==> config.mk <==
export PLATFORM = asap7
export DESIGN_NAME = sumador_32bit
export DESIGN_NICKNAME = d
export VERILOG_FILES = /design/src/rtl/sumador_32bit.sv
export SDC_FILE = /design/constraint.sdc
export NUM_CORES = 1
export LEC_CHECK = 0
export BUFFER_PORTS_ARGS = -buffer_cell BUFx4_ASAP7_75t_R
export CAP_MARGIN = 20
export CORE_ASPECT_RATIO = 1.1
export CORE_MARGIN = 1.5
export CORE_UTILIZATION = 25
export CORNER = BC
export CTS_CLUSTER_SIZE = 25
export DETAILED_ROUTE_END_ITERATION = 16
export SETUP_SLACK_MARGIN = 20.0
export SYNTH_ARGS = -nofsm -noshare
export SYNTH_HDL_FRONTEND = slang
export SYNTH_SLANG_ARGS = --single-unit
==> constraint.sdc <==
# times in ps, capacitances in fF
create_clock -name clk -period 320 [get_ports clk]
set_input_delay 48 -clock clk [delete_from_list [all_inputs] [get_ports clk]]
set_output_delay 48 -clock clk [all_outputs]
set_load 1 [all_outputs]
==> src/rtl/sumador_32bit.sv <==
// Registered WIDTH-bit adder built from 4-bit carry-lookahead groups with rippled group carries.
// Optional registered overflow/zero/negative flags when SUMADOR_FLAGS_EN is defined.
module sumador_32bit #(
    parameter int unsigned WIDTH = 32
) (
    input  logic             clk,
    input  logic             rst_n,
    input  logic [WIDTH-1:0] datoA,
    input  logic [WIDTH-1:0] datoB,
    input  logic             carryIn,
    output logic [WIDTH-1:0] resultado,
    output logic             carryOut
`ifdef SUMADOR_FLAGS_EN
    ,
    output logic             overflow,
    output logic             zero,
    output logic             negative
`endif
);

    localparam int unsigned NGROUPS = WIDTH / 4;

    // Returns {c4, sum[3:0]} for one 4-bit lookahead group.
    function automatic logic [4:0] claGroup(
        input logic [3:0] a,
        input logic [3:0] b,
        input logic       cin
    );
        logic [3:0] g;
        logic [3:0] p;
        logic [4:0] c;
        g    = a & b;
        p    = a ^ b;
        c[0] = cin;
        c[1] = g[0] | (p[0] & cin);
        c[2] = g[1] | (p[1] & g[0]) | (p[1] & p[0] & cin);
        c[3] = g[2] | (p[2] & g[1]) | (p[2] & p[1] & g[0])
             | (p[2] & p[1] & p[0] & cin);
        c[4] = g[3] | (p[3] & g[2]) | (p[3] & p[2] & g[1])
             | (p[3] & p[2] & p[1] & g[0])
             | (p[3] & p[2] & p[1] & p[0] & cin);
        return {c[4], p ^ c[3:0]};
    endfunction

    logic [WIDTH-1:0] sumComb;
    logic             carryChain;
    logic [4:0]       grpOut;

    always_comb begin
        sumComb    = '0;
        carryChain = carryIn;
        grpOut     = '0;
        for (int unsigned i = 0; i < NGROUPS; i++) begin
            grpOut             = claGroup(datoA[4*i +: 4], datoB[4*i +: 4], carryChain);
            sumComb[4*i +: 4]  = grpOut[3:0];
            carryChain         = grpOut[4];
        end
    end

    always_ff @(posedge clk or negedge rst_n) begin
        if (!rst_n) begin
            resultado <= '0;
            carryOut  <= 1'b0;
        end else begin
            resultado <= sumComb;
            carryOut  <= carryChain;
        end
    end

`ifdef SUMADOR_FLAGS_EN
    logic overflowNext;

    always_comb begin
        overflowNext = (datoA[WIDTH-1] == datoB[WIDTH-1]) &&
                       (sumComb[WIDTH-1] != datoA[WIDTH-1]);
    end

    always_ff @(posedge clk or negedge rst_n) begin
        if (!rst_n) begin
            overflow <= 1'b0;
            zero     <= 1'b0;
            negative <= 1'b0;
        end else begin
            overflow <= overflowNext;
            zero     <= (sumComb == '0);
            negative <= sumComb[WIDTH-1];
        end
    end
`endif

endmodule

---- Word-level counts from Yosys, hierarchy flattened ----
Cells that the tools add are included.
Widths: inputs -> output; s select.
operators by class
  add/sub/neg operators ................... 0
  multipliers ............................. 0
  divide/modulo/power cells ............... 0
  order comparisons ....................... 0
  equality and inequality tests ........... 0
  shift operators ......................... 0
  muxes and demuxes ....................... 0
  bitwise gates (word level) .............. 232
  reduce and logical (&&, ||, !) cells .... 0
operators by type and width
  operator     count
  $and 1x1->1  128
  $or 1x1->1   80
  $xor 4x4->4  16
  $and 4x4->4  8
storage, ports and cells
  register bits ........................... 33
  bits in latches ......................... 0
  RAM bits ................................ 0
  ROM bits ................................ 0
  input bits .............................. 67
  output and inout port bits .............. 33
  word-level logic and storage cells ...... 234
  memories ................................ 0

---- Logic depth before layout (Yosys ltp) ----
Gate-level depths: netlist of run 1.
  depth after elaboration ................. 21
  gate-level depth with buffers ........... 13
  mapped depth without buffers ............ 13

---- Worst setup path before layout of run 1 ----
No wires, ideal clock.
  kind .................................... input-to-reg
  from .................................... input port datoB[0]
  to ...................................... register resultado[23]
  setup time .............................. 14.7 ps
  arrival ................................. 270.6 ps
  path slack .............................. 34.7 ps
  stages .................................. 13
  buffers on the path ..................... 0
  path through ............................ FAx1 > INVx1 > MAJx2 > OAI21x1 > AO21x1 > AO21x1 > NAND2x1 > AO21x1 > FAx1 > INVx1 > FAx1 > FAx1 > XOR2x2
between the ends
  longest elaborated chain between the ends .. 15
RTL lines
  item                                               line    RTL
  start, declared                                    9       input logic [WIDTH-1:0] datoB,
  $and 4x4->4 / $xor 4x4->4 (equally long branches)  32, 33
  $and 1x1->1 (on tied branches)                     40, 41
  $or 1x1->1 / $and 1x1->1 (equally long branches)   40, 41
  $or 1x1->1 *                                       41      | (p[3] & p[2] & p[1] & p[0] & cin);
  $and 1x1->1 *                                      41
  $or 1x1->1 *                                       41
  $and 1x1->1 *                                      41
  $or 1x1->1 *                                       41
  $and 1x1->1 *                                      41
  $or 1x1->1 *                                       41
  $and 1x1->1 *                                      41
  $or 1x1->1 *                                       41
  $and 1x1->1 *                                      38      | (p[2] & p[1] & p[0] & cin);
  $or 1x1->1 *                                       38
  $xor 4x4->4 *                                      42      return {c[4], p ^ c[3:0]};
  via sumComb[23]                                    45      logic [WIDTH-1:0] sumComb;
  end signal, assigned                               65      resultado <= sumComb;
  end, declared                                      11      output logic [WIDTH-1:0] resultado,
Mark *: on every way through the listed nets, which the timed path passes. The rest lies on a longest branch.

---- Worst setup path in the final report of run 1 ----
Same ends and word-level chain as after synthesis.

==> results of run 1 <==
-- state kept, by name, indices dropped and copies added, names as in the netlist --
signal     cells
resultado     32
carryOut       1
-- Yosys cell counts (all sizes together) --
cell       instances
DFFASRHQN         33
OA22               1
AND2              12
INV               70
AND3               6
XOR2              22
OA21               2
OAI21              1
NOR3               1
OR4                2
MAJ               19
OR3                4
AO211              1
TIEHI              1
FA                19
OR2                2
NOR2               7
AOI221             2
AND4               1
OA211              1
AO22               1
AOI21              3
XNOR2             16
NAND2              7
AO221              1
AO21               8
-- kinds of logic (layout without fill, tap and decap cells) --
family / after synthesis / in the layout / synth area share, %
buffers and inverters: 70 / 177 / 8.872
AND/OR/NAND/NOR: 42 / 42 / 11.20
adder cells (fa/ha/maj): 38 / 38 / 18.46
XOR/XNOR: 38 / 38 / 17.66
flip-flops: 33 / 33 / 36.25
AO/OA/AOI/OAI: 21 / 21 / 7.436
other: 1 / 33 / 0.1267
-- worst min-delay path by stage --
stage,startpoint,to,slack [ps]
after detailed placement,rst_n,resultado[31],61
after floorplan,rst_n,carryOut,31
after CTS,rst_n,resultado[31],16
final,rst_n,resultado[31],16
after global routing,rst_n,resultado[31],15
after global placement,rst_n,resultado[31],61
-- metal layers --
metal / part of all wire [%] / vias to the layer above / track usage [%]
M2: 29 / 1280 / 7.026
M3: 46 / 135 / 8.571
M5: 12 / 0 / 3.500
M1: - / 930 / -
M4: 12 / 60 / 2.908
M7: 0 / - / 0
M6: 0 / 0 / 0
-- power breakdown --
part / switching [mW] / internal (mW)
registers: 0.00948 / 0.179
clock network: 0.0511 / 0.0554
logic: 0.0967 / 0.149
-- final cells by class --
class	count	area, sq um	share of cell area, %
Inverter	70	3.062	6.187
Timing Repair Buffer	100	10.19	20.60
Tie cell	33	1.443	2.917
Sequential cell	33	12.51	25.28
Multi-Input combinational cell	139	18.90	38.19
Clock buffer	7	0.7582	1.532
Tap cell	90	2.624	5.303
-- cells in the final DEF, fill, tap and decap left out, drive strengths merged --
cell	instances
BUF	107
INV	70
DFFASRHQN	33
TIEHI	33
XOR2	22
MAJ	19
FA	19
XNOR2	16
AND2	12
AO21	8
NAND2	7
NOR2	7
AND3	6
OR3	4
AOI21	3
OR2	2
OR4	2
AOI221	2
OA21	2
OA22	1
OAI21	1
AND4	1
NOR3	1
OA211	1
AO221	1
AO22	1
AO211	1
-- stage by stage --
step	hold slack (ps)	setup WS [ps]	power (mW)
3_5_place_dp	60.77	7.756	0.4417
3_3_place_gp	60.78	11.08	0.4396
5_1_grt	15.13	41.44	0.5636
4_1_cts	16.32	50.58	0.5485
6_report	16.41	49.79	0.5411
2_1_floorplan	31.10	34.71	0.3258
-- worst max-delay path: cells and delay by family --
kind            cells  cell delay [ps]
compound gates      4               68
xor+xnor            1               27
fa+ha+maj           5               99
buf+inv             3               45
simple gates        1               10
==> impl_metrics.yaml, run 1 <==
timing:
  drv_slew: 0
  fin_crit_sh_pct: 84.44
  finalHoldViolations: 0
  setup_viol: 0
  timing.fmax_mhz: 3701
  fin_setup_tns_ps: 0
  relSlewSlack_pct: 80.82
  fin_crit_ps: 270.2
  worst_pin_slew_ps: 61.38
  rsz0062_at_grt: "false"
routing:
  vias: 2405
  wl_m2_microns: 213
  drt_iter0_markers: 36
  drtAntennaViolNets: 0
  drc: 0
  wl_m4_microns: 92
  dr.pass1.iters: 2
  dr_wl_m3_microns: 345
  wl_per_cell_microns: 1.574
  drt-total-wl_microns: 743
  viasPerCell: 5.095
setup_path:
  crit_slowest_cell: "XOR2x2"
  worst-endpoint-required_ps: 348
  endpoint_kind: "flop"
  critPathLaunch: "datoB[0]"
  cpMostUsedCell: "FAx1"
  endpoint: "resultado[23]"
  cpPeakStageDelay_ps: 27
  arrival_ps: 298
  cp_cell_sequence: "BUFx4, FAx1, INVx1, MAJx2, OAI21x1, AO21x1, AO21x1, NAND2x1, AO21x1, FAx1, INVx1, FAx1, FAx1, XOR2x2"
  path_class: "input port to flop"
  cp-start-kind: "input port"
  cp_max_fo: 2
layout:
  final_cell_area_sq_um: 49.48
  fin_nets: 468
  synthToLayoutAreaGrowth_pct: 43.39
  antenna_cells: 0
  fillers: 707
  fin_util_pct: 36.44
  fin_cells: 472
  drive_gt1_share_pct: 48.43
pwr:
  leakagePower_nw: 28.92
  max-vdd-ir-drop_uv: 3379
  powerDensity_nw_per_um2: 10930
worst_hold_path:
  hp-class: "input port to asynchronous set/reset pin"
die:
  die_area_sq_um: 217.6
  start_util_pct: 25.41
  die_h_microns: 15.32
  rows: 45
  io_pins: 100
  die_w_microns: 14.20
  core_sq_um: 135.8
cts:
  cts.path.max_buffers: 2
  cts_root_buffer: "BUFx4"
  numCtsBuffers: 5
  cts_hold_buf: 0
  path_clk_slew_ps: 15
  cts_resized: 0
  clkSinkCount: 33
  cts_setup_buffers: 0
  cts_tree: "done"
  htree_num_levels: 2
synth:
  syn-mean-instance-area_sq_um: 0.1420
  syn_inst: 243
  synth_area_leader_cell: "DFFASRHQNx1"
  synth_cell_types: 29
  synth_top_area_share_pct: 36.25
  yosysSeqAreaShare_pct: 36.25
  synth_warnings: 1
  netlist_area_sq_um: 34.51
  synth-seq-cells: 33
  synth_area_leaders: "DFFASRHQNx1 36%, FAx1 11%, XOR2x2 10%"
global_route:
  grt.overflow.total: 0
  grt_start_max_net_pins: 34
  grt_pass1_vias: 2638
  grt_pass1_wl_microns: 1194
  grtUsageTotal_pct: 4.439
placement:
  port_buffers: 99
  gp_congestion: 0.5651
  placed_cell_area_sq_um: 48.73
  dp_hpwl_microns: 680.8
  place_inst: 465
run:
  cap_violations: 0
outcome:
  status: "completed"
No activity file was read; power rests on OpenSTA's default activity.
==> inputs of run 2 (changes only) <==
clock period = 272 ps   (was 320 ps; I/O delays follow)
==> run 2 against run 1 <==
Against the previous run: wire length is 0.54% higher; final cell count up 7.0%; sequential power rose by 17%; sequential share of layout area down 1.6 points; critical path type unchanged; largest power group unchanged; die area is the same; via count is 1.7% higher; worst setup slack worse by 23 ps; critical path depth shrank 1; critical endpoint unchanged; utilization rose by 2.4 points; flip-flop and latch count unchanged; first-iteration DRC count fell by 11%; global-route usage barely moved.
==> impl_metrics.yaml, run 2 (synthesis results as in run 1) <==
placement:
  port_buffers: 99
  dp_hpwl_microns: 681.8
  place_inst: 494
  gp_congestion: 0.5452
setup_path:
  cp_max_fo: 3
  endpoint_kind: "flop"
  path_delay_family: "adder cells"
  cp_cell_sequence: "BUFx4, AND2x4, MAJx2, MAJx2, MAJx2, AOI21x1, NAND2x1, AO21x1, FAx1, INVx1, FAx1, FAx1, XOR2x2"
  path_buf_inv: 2
  cpPeakStageDelay_ps: 28
  worst-endpoint-required_ps: 299
  path_class: "input port to flop"
  crit_slowest_cell: "XOR2x2"
  arrival_ps: 273
  cp-start-kind: "input port"
layout:
  fin_nets: 501
  layout_commonest_cell: "BUFx4"
  reg.largest.list: "resultado (32), carryOut (1)"
  mostFrequentLayoutCells: "86 x BUFx4, 70 x INVx1, 34 x BUFx3"
  fin_cells: 505
  largest_register_ffs: 32
  antenna_cells: 0
  drive_gt1_share_pct: 52.53
  synthToLayoutAreaGrowth_pct: 53.02
  top_register: "resultado"
die:
  die_h_microns: 15.32
  rows: 45
  die_area_sq_um: 217.6
  start_util_pct: 25.41
  io_pins: 100
  die_w_microns: 14.20
  core_sq_um: 135.8
global_route:
  grt_start_max_net_pins: 34
  grt_pass1_vias: 2689
  grt_pass1_wl_microns: 1218
  grt.overflow.total: 0
  grtUsageTotal_pct: 4.486
  use_m3_pct: 8.949
  grt.busiest_layer: "M3"
  use_m2_pct: 7.880
  use_m4_pct: 3.260
pwr:
  max-vdd-ir-drop_uv: 3475
  p_comb_share_pct: 47.1
  p_clk_share_pct: 19.1
  p_int_mw: 0.4676
  finalPower_mw: 0.6559
  seqPwrFrac_pct: 33.8
  leakagePower_nw: 31.86
  switching_share_pct: 28.70
  powerDensity_nw_per_um2: 12420
  switching_power_mw: 0.1882
timing:
  finalHoldViolations: 0
  relSlewSlack_pct: 81.37
  hold_ws_ps: 8.944
  fin_crit_ps: 245.6
  worst_pin_slew_ps: 59.61
  timing.fmax_mhz: 4071
  setup_viol: 0
  fin_crit_sh_pct: 90.31
  rsz0062_at_grt: "false"
  drv_slew: 0
cts:
  clkSinkCount: 33
  cts_tree: "done"
  htree_num_levels: 2
  cts.path.max_buffers: 2
  cts_root_buffer: "BUFx4"
  path_clk_slew_ps: 15
  numCtsBuffers: 5
  cts_hold_buf: 0
routing:
  dr_wl_m3_microns: 355
  drt_iter0_markers: 32
  viasPerCell: 4.842
  wl_m4_microns: 105
  vias: 2445
  drc: 0
  drt-total-wl_microns: 747
  wl_m2_microns: 232
  drtAntennaViolNets: 0
  dr.pass1.iters: 2
  wl_per_cell_microns: 1.479
worst_hold_path:
  hp-class: "input port to asynchronous set/reset pin"
run:
  cap_violations: 0
outcome:
  status: "completed"
==> run 2: cell types whose count changed in the layout (fill, tap and decap cells not counted) <==
cell / change
BUFx4f: +12
BUFx4: -18
BUFx3: +33
BUFx6f: +6
==> run 2: layer usage <==
layer | up-vias | part of all wire [%]
M6 | 0 | 0
M3 | 146 | 48
M2 | 1257 | 31
M7 | - | 0
M5 | 0 | 7.2
M1 | 997 | -
M4 | 45 | 14
==> run 2: area by class of cell <==
type                    instances  area [sq um]
inverters                      70         3.062
flip-flops and latches         33         12.51
tie cells                      33         1.443
clock buffers                   7        0.7582
well taps                      90         2.624
repair buffers                133         13.52
fillers                       689         83.00
multi-input cells             139         18.90
==> run 2: worst max-delay path by stage <==
stage	startpoint	cells after the start	end	slack, ps
3_3_place_gp	datoB[0]	14	resultado[23]	-25
6_report	datoB[12]	13	resultado[23]	26
4_1_cts	datoA[7]	13	resultado[23]	20
2_1_floorplan	datoB[0]	13	resultado[23]	-6
3_5_place_dp	datoB[0]	14	resultado[23]	-28
5_1_grt	datoB[0]	14	resultado[23]	21
==> run 2: stage by stage <==
| stage | setup TNS (ps) | utilization (%) | instance area [sq um] | worst slack (ps) |
|---|---|---|---|---|
| 2_1_floorplan | -6.015 | - | 35.91 | -6.015 |
| 3_3_place_gp | -90.67 | 37.75 | 51.26 | -24.80 |
| 3_5_place_dp | -115.9 | 37.75 | 51.26 | -28.32 |
| 4_1_cts | 0 | 38.88 | 52.81 | 19.52 |
| 5_1_grt | 0 | 38.88 | 52.81 | 20.59 |
| 6_report | 0 | 38.88 | 52.81 | 26.35 |
==> run 2: what timing repair did <==
item | in CTS | in global routing
setup endpoints to repair | 1 | 1
setup buffers | 4 | 0
resized for setup | 24 | 0
pin swaps | 27 | 8
==> run 2: power groups by stage <==
stage | Sequential [mW] | Combinational [mW] | Clock, mW
6_report | 0.222 | 0.309 | 0.125
5_1_grt | 0.223 | 0.326 | 0.136
4_1_cts | 0.222 | 0.314 | 0.131
3_5_place_dp | 0.226 | 0.309 | 0
3_3_place_gp | 0.226 | 0.307 | 0
2_1_floorplan | 0.225 | 0.158 | 0
